$ cat config.mk
export PLATFORM = ihp-sg13g2
export DESIGN_NAME = fetch_unit_flat
export DESIGN_NICKNAME = d
export VERILOG_FILES = /design/src/rtl/fetch_pkg.sv /design/src/rtl/fetch_if.sv /design/src/rtl/fetch_buf.sv /design/src/rtl/fetch_unit.sv /design/src/flat_wrapper.sv
export SDC_FILE = /design/constraint.sdc
export NUM_CORES = 1
export LEC_CHECK = 0
export ABC_AREA = 1
export BUFFER_PORTS_ARGS = -buffer_cell sg13g2_buf_4
export CAP_MARGIN = 10
export CORE_MARGIN = 20
export CORE_UTILIZATION = 45
export DETAILED_ROUTE_END_ITERATION = 7
export PLACE_DENSITY = 0.76
export SLEW_MARGIN = 20
export SYNTH_ARGS = -nofsm -noshare
export SYNTH_HDL_FRONTEND = slang
export SYNTH_SLANG_ARGS = --single-unit
$ cat constraint.sdc
create_clock -name clk -period 2.66 [get_ports clk]
set_input_delay 0.266 -clock clk [delete_from_list [all_inputs] [get_ports clk]]
set_output_delay 0.266 -clock clk [all_outputs]
set_load 0.01 [all_outputs]
$ cat src/rtl/fetch_pkg.sv
// Shared types and constants for the fetch stage and the branch unit.
package fetch_pkg;
  localparam int XLEN        = 32;
  localparam int INSTR_BYTES = 4;

  // Opcodes that can redirect fetch; the branch unit decodes these.
  localparam logic [6:0] OPC_JAL    = 7'b1101111;
  localparam logic [6:0] OPC_JALR   = 7'b1100111;
  localparam logic [6:0] OPC_BRANCH = 7'b1100011;

  typedef enum logic [1:0] {IDLE, REQ, WAIT, DROP} fetch_state_e;

  // One fetched instruction together with its address.
  typedef struct packed {
    logic [XLEN-1:0] instr;
    logic [XLEN-1:0] pc;
  } fetch_ent_t;
endpackage

$ cat src/rtl/fetch_if.sv
// Instruction-memory port: req/gnt address phase, in-order rvalid data phase.
interface fetch_if #(parameter int XLEN = 32);
  logic            req;
  logic [XLEN-1:0] addr;
  logic            gnt;
  logic            rvalid;
  logic [XLEN-1:0] rdata;

  modport master (output req, addr, input gnt, rvalid, rdata);
  modport slave  (input req, addr, output gnt, rvalid, rdata);
endinterface

$ cat src/rtl/fetch_buf.sv
// One-entry prefetch buffer holding a returned word while decode is stalled.
module fetch_buf
  import fetch_pkg::*;
(
  input  logic       clk,
  input  logic       rst,
  input  logic       push_i,
  input  logic       pop_i,
  input  logic       flush_i,
  input  fetch_ent_t din_i,
  output fetch_ent_t dout_o,
  output logic       full_o
);
  logic       full_q;
  fetch_ent_t data_q;

  // Flush wins over push; push and pop never coincide (push only when output is held).
  always_ff @(posedge clk or negedge rst) begin
    if (!rst) begin
      full_q <= 1'b0;
      data_q <= '0;
    end else if (flush_i) begin
      full_q <= 1'b0;
    end else if (push_i) begin
      full_q <= 1'b1;
      data_q <= din_i;
    end else if (pop_i) begin
      full_q <= 1'b0;
    end
  end

  assign full_o = full_q;
  assign dout_o = data_q;
endmodule

$ cat src/rtl/fetch_unit.sv
// PC + instruction fetch with one-deep prefetch and branch redirect.
module fetch_unit
  import fetch_pkg::*;
#(
  parameter int              XLEN     = fetch_pkg::XLEN,
  parameter logic [XLEN-1:0] RESET_PC = '0
) (
  input  logic            clk,
  input  logic            rst,
  input  logic            br_taken,
  input  logic [XLEN-1:0] br_target,
  input  logic            stall,
  fetch_if.master         imem,
  output logic            instr_valid,
  output logic [XLEN-1:0] instr,
  output logic [XLEN-1:0] instr_pc,
  output logic            misalign
);
  localparam logic [XLEN-1:0] STEP = XLEN'(INSTR_BYTES);

  fetch_state_e    state_q, state_d;
  logic [XLEN-1:0] pc_q, fetch_addr_q, tgt;
  logic            instr_valid_q, misalign_q;
  logic [XLEN-1:0] instr_q, instr_pc_q;
  logic            consume, redirect, mis_redir, gnt_acc, rv_acc;
  logic            pend_push, pend_pop, pend_full;
  fetch_ent_t      pend_din, pend_dout;
  logic            unused_bit0;

  assign consume     = instr_valid_q & ~stall;
  assign redirect    = consume & br_taken;
  assign tgt         = {br_target[XLEN-1:1], 1'b0};
  assign unused_bit0 = br_target[0];
  assign mis_redir   = redirect & tgt[1];
  assign gnt_acc     = (state_q == REQ) & imem.gnt;
  assign rv_acc      = (state_q == WAIT) & imem.rvalid;
  // Returned word parks in the buffer only when the output reg is full and held.
  assign pend_push   = rv_acc & ~redirect & instr_valid_q & ~consume;
  assign pend_pop    = consume & ~redirect & pend_full;
  assign pend_din    = '{instr: imem.rdata, pc: fetch_addr_q};

  fetch_buf u_buf (
    .clk(clk), .rst(rst),
    .push_i(pend_push), .pop_i(pend_pop), .flush_i(redirect),
    .din_i(pend_din), .dout_o(pend_dout), .full_o(pend_full)
  );

  // State register.
  always_ff @(posedge clk or negedge rst) begin
    if (!rst) state_q <= REQ;
    else      state_q <= state_d;
  end

  // Next state: a redirect may leave a response in flight, which DROP absorbs.
  always_comb begin
    state_d = state_q;
    if (misalign_q || mis_redir) begin
      state_d = IDLE;
    end else if (redirect) begin
      case (state_q)
        REQ:       state_d = imem.gnt    ? DROP : REQ;
        WAIT, DROP: state_d = imem.rvalid ? REQ  : DROP;
        default:   state_d = REQ;
      endcase
    end else begin
      case (state_q)
        IDLE:    if (!pend_full || pend_pop) state_d = REQ;
        REQ:     if (imem.gnt)    state_d = WAIT;
        WAIT:    if (imem.rvalid) state_d = pend_push ? IDLE : REQ;
        DROP:    if (imem.rvalid) state_d = REQ;
        default: state_d = IDLE;
      endcase
    end
  end

  // Outputs decoded from state; request is suppressed while reset is held.
  always_comb begin
    imem.req  = rst & (state_q == REQ);
    imem.addr = pc_q;
  end

  // PC advances on grant; a redirect replaces it outright (wraps mod 2^XLEN).
  always_ff @(posedge clk or negedge rst) begin
    if (!rst) begin
      pc_q         <= RESET_PC;
      fetch_addr_q <= '0;
    end else if (redirect) begin
      pc_q <= tgt;
    end else if (gnt_acc) begin
      fetch_addr_q <= pc_q;
      pc_q         <= pc_q + STEP;
    end
  end

  // Output register: pending entry first, then rvalid bypass, else empty.
  always_ff @(posedge clk or negedge rst) begin
    if (!rst) begin
      instr_valid_q <= 1'b0;
      instr_q       <= '0;
      instr_pc_q    <= '0;
      misalign_q    <= 1'b0;
    end else begin
      if (mis_redir) misalign_q <= 1'b1;
      if (redirect) begin
        instr_valid_q <= 1'b0;
      end else if (consume || !instr_valid_q) begin
        if (pend_full) begin
          instr_valid_q <= 1'b1;
          instr_q       <= pend_dout.instr;
          instr_pc_q    <= pend_dout.pc;
        end else if (rv_acc) begin
          instr_valid_q <= 1'b1;
          instr_q       <= imem.rdata;
          instr_pc_q    <= fetch_addr_q;
        end else begin
          instr_valid_q <= 1'b0;
        end
      end
    end
  end

  assign instr_valid = instr_valid_q;
  assign instr       = instr_q;
  assign instr_pc    = instr_pc_q;
  assign misalign    = misalign_q;
endmodule

$ cat src/flat_wrapper.sv
// flat-port wrapper written by rule: the top's interface ports become plain ports
module fetch_unit_flat import fetch_pkg::*;
#(
  parameter int              XLEN     = fetch_pkg::XLEN,
  parameter logic [XLEN-1:0] RESET_PC = '0
)
  (clk, rst, br_taken, br_target, stall, instr_valid, instr, instr_pc, misalign, imem_req, imem_addr, imem_gnt, imem_rvalid, imem_rdata);
  fetch_if #(.XLEN(XLEN)) imem_i ();
  input  logic clk;
  input  logic rst;
  input  logic br_taken;
  input  logic [XLEN-1:0] br_target;
  input  logic stall;
  output logic instr_valid;
  output logic [XLEN-1:0] instr;
  output logic [XLEN-1:0] instr_pc;
  output logic misalign;
  output wire logic [$bits(imem_i.req)-1:0] imem_req;
  output wire logic [$bits(imem_i.addr)-1:0] imem_addr;
  input wire logic [$bits(imem_i.gnt)-1:0] imem_gnt;
  input wire logic [$bits(imem_i.rvalid)-1:0] imem_rvalid;
  input wire logic [$bits(imem_i.rdata)-1:0] imem_rdata;
  assign imem_req = imem_i.req;
  assign imem_addr = imem_i.addr;
  assign imem_i.gnt = imem_gnt;
  assign imem_i.rvalid = imem_rvalid;
  assign imem_i.rdata = imem_rdata;
  fetch_unit #(.XLEN(XLEN), .RESET_PC(RESET_PC)) u_core (.clk(clk), .rst(rst), .br_taken(br_taken), .br_target(br_target), .stall(stall), .imem(imem_i), .instr_valid(instr_valid), .instr(instr), .instr_pc(instr_pc), .misalign(misalign));
endmodule
# Yosys cells after proc, flatten, opt, wreduce, memory -nomap -nowiden
# Index checks and enable logic that the tools add are counted.
[word_totals]
regBits = 197
latch_bits = 0
mem_bits_rw = 0
rom_bits = 0
input_bits = 70
out_inout_bits = 99
wordCells = 71
n_memories = 0
[classes]
n_addsub = 1
mul = 0
div = 0
order_cmp = 0
n_eq_ne = 7
shifts = 0
muxes = 24
n_bitwise = 14
reduce_logical = 15
[op_table]
columns = ["operator", "n"]
rows = [
  ["$mux 32", 6],
  ["$add 32x3->32 const B", 1],
  ["$mux 2", 8],
  ["$and 1x1->1", 11],
  ["$mux 1", 8],
  ["$ne 4x2->1 const B", 2],
  ["$pmux 2 s4", 1],
  ["$reduce_bool 2->1", 3],
  ["$eq 2x2->1 const B", 2],
  ["$ne 4x1->1 const B", 1],
  ["$ne 4x3->1 const B", 1],
  ["$pmux 2 s2", 1],
  ["$reduce_and 2->1", 2],
  ["$reduce_and 4->1", 1],
  ["$logic_or 1x1->1", 3],
  ["$not 1->1", 3],
  ["$reduce_and 3->1", 1],
  ["$reduce_bool 3->1", 1],
  ["$eq 2x1->1 const B", 1],
  ["$logic_not 1->1", 2],
  ["$logic_not 2->1", 1],
  ["$reduce_or 2->1", 1],
]

# Longest topological paths before layout
# Gate-level depths: netlist (run 1).
[logic_depth]
word_depth = 12
ltp_mapped = 14
ltp_nobuf = 14

# Modules after synthesis
# From an unflattened synthesis (run 1), not the netlist that was laid out.
[unflattened]
hier_cells = 983
area_unflattened_um2 = 16363.0
[modules_own_cells]
columns = ["module", "n_inst", "cells_per_inst", "area_each_um2", "seq_area_each_um2"]
rows = [
  ["fetch_unit", 1, 700, 11319.0, 6368.5],
  ["fetch_buf", 1, 283, 5044.0, 3184.3],
]

# Least setup slack after synthesis (run 1)
# OpenSTA, ideal clock, no wires.
[synth_timing]
kind = "flip-flop to flip-flop"
from = "register u_core.pc_q[3] (netlist: u_core.imem.addr[3])"
to = "register u_core.pc_q[30] (netlist: u_core.imem.addr[30])"
arrival_ps = 1954
slack_ps = 587
path_stages_with_launch = 15
n_path_buf = 0
period_less_slack_ps = 2073
cell_sequence = "dfrbpq_1 nand3_1 nor3_2 nand4_1 nor3_2 nand4_1 nor3_2 nand4_1 nor3_2 nand4_1 nor3_2 nand3_1 nand2b_2 nand3_1 nand2_1"
[synth_via]
elab_chain_len = 3
[synth_lines]
columns = ["item", "line", "source"]
rows = [
  ["start, declared", "fetch_unit.sv:22", "logic [XLEN-1:0] pc_q, fetch_addr_q, tgt;"],
  ["start signal, assigned", "fetch_unit.sv:88", "pc_q <= tgt;"],
  ["start signal, assigned", "fetch_unit.sv:91", "pc_q <= pc_q + STEP;"],
  ["$add 32x3->32", "fetch_unit.sv:91", ""],
  ["$mux 32", "fetch_unit.sv:89", "end else if (gnt_acc) begin"],
  ["$mux 32", "fetch_unit.sv:87", "end else if (redirect) begin"],
]
# Every way passes these cells. The select of a mux whose other input is x is not followed.
# A chain may end at the register's enable or synchronous reset.

# Worst setup path in the final report (run 1)
[layout_timing]
from = "register u_core.pc_q[3] (netlist: u_core.imem.addr[3])"
to = "register u_core.pc_q[31] (netlist: u_core.imem.addr[31])"
# Same word-level chain as after synthesis.

==> results.md, run 1 <==
* Status: finished, violations left
* Failing checks: fanout limit
* Number of port buffers at 165
* CTS tree: built
* Post-DR vias/cell at 5.758
* Slew Limit Fails at 0
* Largest cells by area after synthesis: dfrbpq_1, nand2_1, o21ai_1, mux2_1, inv_1
* Setup CP Type: reg2reg
* # DRC at 0
* Critical path's slowest cell: dfrbpq_1
* Total Wirelength at 30.17 mm
* Power Total at 8.975 mW
* WL Metal3 at 13.61 mm
* Worst Hold Class: in2async
* R2R Setup Slk at 0.22 ns
* Die Y at 227.9 µm
* Drt first pass iters at 4
* TritonCTS buffer count at 49
* Final min period at 2.442 ns
* Synth warn at 1
* Setup crit start kind: flip-flop
* Start point of the critical path: u_core.imem.addr[3]
* Placed cells at 1153
* Metal2 wire length at 15.93 mm
* CP Cell Sequence: nand2_1 -> nor3_2 -> nand4_1 -> nor3_1 -> nand4_1 -> nor3_1 -> nand4_1 -> nor3_2 -> nand3_1 -> nor3_2 -> nand3_1 -> nor3_1 -> nand3_1 -> nand3_1
* Max-fanout violation count at 1
* CP required at 2.90 ns
* WP buf/inv at 0
* Finished Layout Cells at 1212
* Synthesized area per cell at 17.12 µm²
* Worst setup path endpoint: u_core.imem.addr[31]
* P&R area growth vs syn at 27.93%
* Initial DRC Count at 283
* Static Leakage at 1063 nW
* Final nets at 1283
* Worst setup EP type: flip-flop
* Max-slew headroom at 0.8218
* Worst-Skew Late Latency at 0.37 ns
* GR Overflow Total at 0
* Top cell type's share of synthesized area at 0.5950
* Chip width at 227.9 µm
* Sequential power share at 0.544
* Reg2reg end: u_core.imem.addr[31]
* NetSw at 1.729 mW
* Std-Cell Core Area at 0.03476 mm²
* Mapped Area at 0.01589 mm²
* IO Count at 169
* Combinational power share at 0.161
* Share of cells above drive strength 1 at 0.1906
* Most frequent cell on the critical path: nand3_1
* CTS root buffer: buf_8
* GRT Total Usage at 0.07746
* Initial cell density of the core at 0.4571
* Vias in the first global route at 7158
* Die area at 0.05195 mm²
* Max-Cap Viols at 0
* Diode count at 0
* Metal4 Routed Length at 638 µm
* Most frequent cells after synthesis: nand2_1, dfrbpq_1, o21ai_1
* Cell Rows at 49
* Largest net degree at the start of global routing at 17
* Layout Skew at 0.01139 ns
* Pwr Density at 441.5 mW/mm²
* Worst vdd ir at 7.267 mV
* Maximum clock path buffer count at 3
* Top-count cell post-synth: nand2_1
* DR vias at 6979
* Unique cell type count in the Yosys netlist at 22
* Cell taking the most area after synthesis: dfrbpq_1
* Max incr delay on CP at 0.23 ns
* FF-to-FF Start: u_core.imem.addr[3]
* N_taps at 0
* First-pass GRT wire length at 47.29 mm
* Final GP Congestion at 0.5301
* Slew @ Worst Pin at 0.4468 ns
* Internal power consumption at 7.245 mW
* Register area share after synthesis at 0.5950
* CTS H-tree depth at 5
* Crit share post-route at 0.9180
* Switch share at 0.1926
* Final Setup Violations at 0
* Hold buffer count at CTS at 0
* WP data arrival at 2.68 ns
* Clock power share at 0.295
* Clk sink count at 193
* Critical path depth in cells at 14
* Cell family with most CP delay: simple AND/OR/NAND/NOR gates
* CP Max Fanout at 6
* Main synth FF type: dfrbpq_1
* Initial antenna violation count at 0
* R2R depth at 14
* DR WL/cell at 24.90 µm
* Register bit count reported by yosys at 193
* Fmax at 409.5 MHz
* Clk pin slew, worst setup/hold paths at 0.03 ns
* Final hold violations at 0
* Antenna Violating Nets Remaining at 0
* Post-Syn Instances at 928
* DP Wirelength at 23.62 mm
-- cell usage in the layout, fill, tap and decap left out, drive strengths merged, types with 6 or more instances in the layout --
cell type	count
nor3	14
nor2	7
nand3	58
nand2b	13
nand2	239
o21ai	161
a22oi	6
nand4	8
dfrbpq	193
inv	100
mux2	63
buf	334
-- metal layers --
layer	global-route usage	vias to the layer above	share of wire
Metal5	0	-	0
Metal4	0	0	0.021
Metal3	0.1261	120	0.45
Metal2	0.1906	3094	0.53
Metal1	-	3765	-
-- power by group through the flow --
stage               Combinational, mW  Clock [mW]  Sequential [mW]
floorplan                       0.469           0             4.93
global placement                 1.46           0             4.91
detailed placement               1.48           0             4.92
CTS                              1.48        2.70             4.90
global route                     1.58        2.82             4.95
finish                           1.45        2.65             4.88
-- how the worst min path moves through the flow --
stage / end / start / slack [ns] / cells after the start
detailed placement: u_core.u_buf.dout_o[29] / u_core.u_buf.dout_o[29] / 0.28 / 2
floorplan: u_core.u_buf.dout_o[30] / u_core.u_buf.dout_o[30] / 0.27 / 2
global placement: u_core.u_buf.dout_o[1] / u_core.u_buf.dout_o[1] / 0.28 / 2
global route: u_core.u_buf.dout_o[59] / rst / 0.05 / 1
CTS: u_core.u_buf.dout_o[34] / imem_rdata[2] / 0.06 / 3
finish: u_core.u_buf.dout_o[59] / rst / 0.09 / 1
-- area by class of cell --
type / count / area [µm²]
fillers: 1760 / 14430
flip-flops and latches: 193 / 9455
multi-input cells: 583 / 5512
repair buffers: 285 / 3299
clock buffers: 49 / 1504
inverters: 99 / 538.9
tie cells: 2 / 14.52
clock inverters: 1 / 5.443
-- sequential cells by signal (all words and copies together) (netlist names) --
name	cells
u_core.fetch_addr_q	31
u_core.imem.addr	31
u_core.instr	32
u_core.instr_pc	31
u_core.instr_valid	1
u_core.misalign	1
u_core.state_q	2
u_core.u_buf.dout_o	63
u_core.u_buf.full_o	1
-- what timing repair did --
action                                  CTS  global route
setup buffers                             0             9
resized for setup                         0             1
endpoints found under the setup margin    0             5
-- through the flow --
step / worst slack [ns] / instance area, µm² / hold slack [ns] / TNS [ns] / utilization
2_1_floorplan: 0.5871 / 15900 / 0.2680 / 0 / -
3_3_place_gp: 0.3227 / 18740 / 0.2771 / 0 / 0.5392
3_5_place_dp: 0.1739 / 18740 / 0.2812 / 0 / 0.5392
4_1_cts: 0.1725 / 20250 / 0.05940 / 0 / 0.5827
5_1_grt: -0.01256 / 20330 / 0.04997 / -0.01256 / 0.5848
6_report: 0.2180 / 20330 / 0.08622 / 0 / 0.5848
-- logic make-up (layout without fill, tap and decap cells) --
kind of cell / Yosys count / count (layout) / share of synthesized area
other: 1 / 2 / 0.0004567
buffers and inverters: 151 / 434 / 0.05812
AO/OA/AOI/OAI: 173 / 173 / 0.09967
multiplexers: 63 / 63 / 0.07194
AND/OR/NAND/NOR: 347 / 347 / 0.1748
flip-flops: 193 / 193 / 0.5950
(Power assumes the default switching activity.)
==> run 2, diff against run 1 <==
Settings changed: CORE_UTILIZATION 45 to 55, PLACE_DENSITY 0.76 to 0.89, SYNTH_HIERARCHICAL set to 1.
==> run 2 against run 1 <==
  * The run still ends with fanout limit unresolved
  * Via count up 13%
  * Global-route usage increased by 2.4 points
  * First-iteration DRC count rose by 49%
  * Die area shrank 13%
  * Cell area is 1.1% higher
  * Flip-flop and latch count rose by 2
  * Sequential share of layout area is essentially flat
  * Setup slack improved by 0.067 ns
  * Critical path depth down 1
  * Synthesized area grew 3.0%
  * Utilization is 13 points higher
  * Maximum frequency increased by 2.8%
  * Largest power group unchanged
==> results.md, run 2 <==
* Mapped Area at 0.01636 mm²
* Power Total at 7.026 mW
* Post-DR vias/cell at 6.257
* Antenna Violating Nets Remaining at 0
* Die Y at 212.5 µm
* Diode count at 0
* Commonest non-fill, non-tap cells in the layout: nand2_1, dfrbpq_1, buf_4, o21ai_1, buf_1
* RSZ-0062 raised after global routing: no
* Setup WS post-layout at 0.2849 ns
* Finished Cell Area at 0.02054 mm²
* Register bit count reported by yosys at 195
* CP required at 2.91 ns
* Pwr Density at 342.0 mW/mm²
* R2R Setup Slk at 0.28 ns
* Start point of the critical path: u_core/imem.addr[2]
* Critical path depth in cells at 13
* Final min period at 2.375 ns
* Initial DRC Count at 422
* CP Cell Sequence: nand2_2 -> nor3_2 -> nand4_1 -> nor3_2 -> nand4_1 -> buf_4 -> nor3_2 -> nand4_1 -> nor3_2 -> buf_1 -> nand3_1 -> nand2_1 -> nand3_1
* Worst Hold Endpoint: u_core/u_buf/dout_o[38]
* Cell Rows at 44
* CTS root buffer: buf_8
* Failing checks: fanout limit
* CP Max Fanout at 7
* Vias in the first global route at 7987
* Most common cell after layout, fill and taps aside: nand2_1
* First-pass GRT wire length at 53.76 mm
* Top-count cell post-synth: nand2_1
* Post-Syn Instances at 983
* Clk pin slew, worst setup/hold paths at 0.03 ns
* Largest net degree at the start of global routing at 17
* Die area at 0.04515 mm²
* Setup CP Type: reg2reg
* Static Leakage at 678.9 nW
* Cell family with most CP delay: simple AND/OR/NAND/NOR gates
* WP data arrival at 2.62 ns
* Top cell type's share of synthesized area at 0.5838
* Layout Skew at 0.007575 ns
* Clk sink count at 195
* Cell taking the most area after synthesis: dfrbpq_1
* Register area share after synthesis at 0.5838
* GRT Total Usage at 0.1019
* Reg2reg end: u_core/imem.addr[31]
* IO Count at 169
* Initial antenna violation count at 0
* CTS H-tree depth at 5
* Final hold violations at 0
* P&R area growth vs syn at 25.53%
* Final nets at 1328
* Unique cell type count in the Yosys netlist at 25
* Worst slack at placement at 0.3135 ns
* Max incr delay on CP at 0.30 ns
* R2R depth at 13
* # DRC at 0
* Chip width at 212.5 µm
* Max-slew headroom at 0.8434
* Synth warn at 5
* Metal2 wire length at 18.59 mm
* FF-to-FF Start: u_core/imem.addr[2]
* Hold depth at 3
* DR WL/cell at 27.32 µm
* Filler instances at 1223
* Total Wirelength at 34.40 mm
* WP buf/inv at 2
* Max-Cap Viols at 0
* Share of cells above drive strength 1 at 0.1771
* Worst-Skew Late Latency at 0.37 ns
* Setup_tns at 0 ns
* Std-Cell Core Area at 0.02866 mm²
* Maximum clock path buffer count at 3
* Most frequent cell on the critical path: nor3_2
* Metal4 Routed Length at 1.105 mm
* Setup crit start kind: flip-flop
* DP Wirelength at 25.93 mm
* Synthesized area per cell at 16.65 µm²
* Area after DPL at 0.01900 mm²
* Placed cells at 1205
* Worst Hold Class: in2reg
* TritonCTS buffer count at 49
* Most frequent cells after synthesis: nand2_1, dfrbpq_1, o21ai_1
* Crit share post-route at 0.8929
* Worst setup EP type: flip-flop
* Main synth FF type: dfrbpq_1
* Worst min-delay path startpoint: imem_rdata[6]
* Status: finished, violations left
* Critical path's slowest cell: nand4_1
* Slew Limit Fails at 0
* CTS tree: built
* DR vias at 7877
* N_taps at 0
* Finished Layout Cells at 1259
* Drt first pass iters at 5
* Number of port buffers at 166
* Final GP Congestion at 0.5607
* Final Setup Violations at 0
* GR Overflow Total at 0
* Slew @ Worst Pin at 0.3928 ns
* Initial cell density of the core at 0.5710
* Worst vdd ir at 11.30 mV
* Max reg flops at 64
* Max-fanout violation count at 1
* WL Metal3 at 14.70 mm
* Largest cells by area after synthesis: dfrbpq_1, nand2_1, o21ai_1, nand3_1, nand2b_1
* Fmax at 421.0 MHz
-- run 2: changes by cell type after synthesis, moves of 18 or more --
cell      previous run  this run
mux2_1              63        14
o21ai_1            161       143
inv_1               99        42
nand3_1             58        91
nor2_1               7        40
a21oi_1              5        24
a22oi_1              6        28
nand2b_1            12        58
-- run 2: per-layer routing --
| layer | track usage | part of all wire |
|---|---|---|
| Metal3 | 0.1521 | 0.43 |
| Metal2 | 0.2655 | 0.54 |
| Metal4 | 0.003156 | 0.032 |
| Metal5 | 0 | 0.000058 |
-- run 2: what timing repair did --
item,CTS,global route
gates resized for setup,0,0
hold endpoints to repair,0,0
setup buffers,0,2
setup endpoints to repair,0,5
hold buffers,0,0
-- run 2: power breakdown --
group / internal [mW] / switching, mW
clock: 1.79 / 0.894
sequential: 4.00 / 0.0482
combinational: 0.156 / 0.144
-- run 2: worst max path at each step --
stage,end
floorplan,u_core/imem.addr[30]
global route,u_core/imem.addr[31]
global placement,u_core/imem.addr[28]
CTS,u_core/imem.addr[31]
detailed placement,u_core/imem.addr[30]
finish,u_core/imem.addr[31]
-- run 2: through the flow --
step | hold WS [ns] | utilization
after CTS | 0.04853 | 0.7160
after global routing | 0.04576 | 0.7168
after detailed placement | 0.2788 | 0.6630
final | 0.07188 | 0.7168
after floorplan | 0.2638 | -
after global placement | 0.2754 | 0.6630
-- run 2: cell families after synthesis --
kind of cell	share of synthesized area
and+or+nand+nor	0.2262
AOI/OAI and AO/OA	0.1112
DFF	0.5838
buffers and inverters	0.05577
muxes	0.01552
xor gates and xnor gates	0.007097
other	0.0004435
-- run 2: worst min-delay path, delay by kind of cell --
family        cells  cell delay [ns]
simple gates      2             0.08
buf+inv           1             0.06
-- run 2: layout make-up --
cell class	count	area [µm²]	area share
clock buffers	49	1504	0.07322
clock inverters	3	16.33	0.0007949
inverters	43	239.5	0.01166
multi-input cells	676	5891	0.2868
flip-flops and latches	195	9553	0.4650
tie cells	2	14.52	0.0007066
repair buffers	291	3324	0.1618
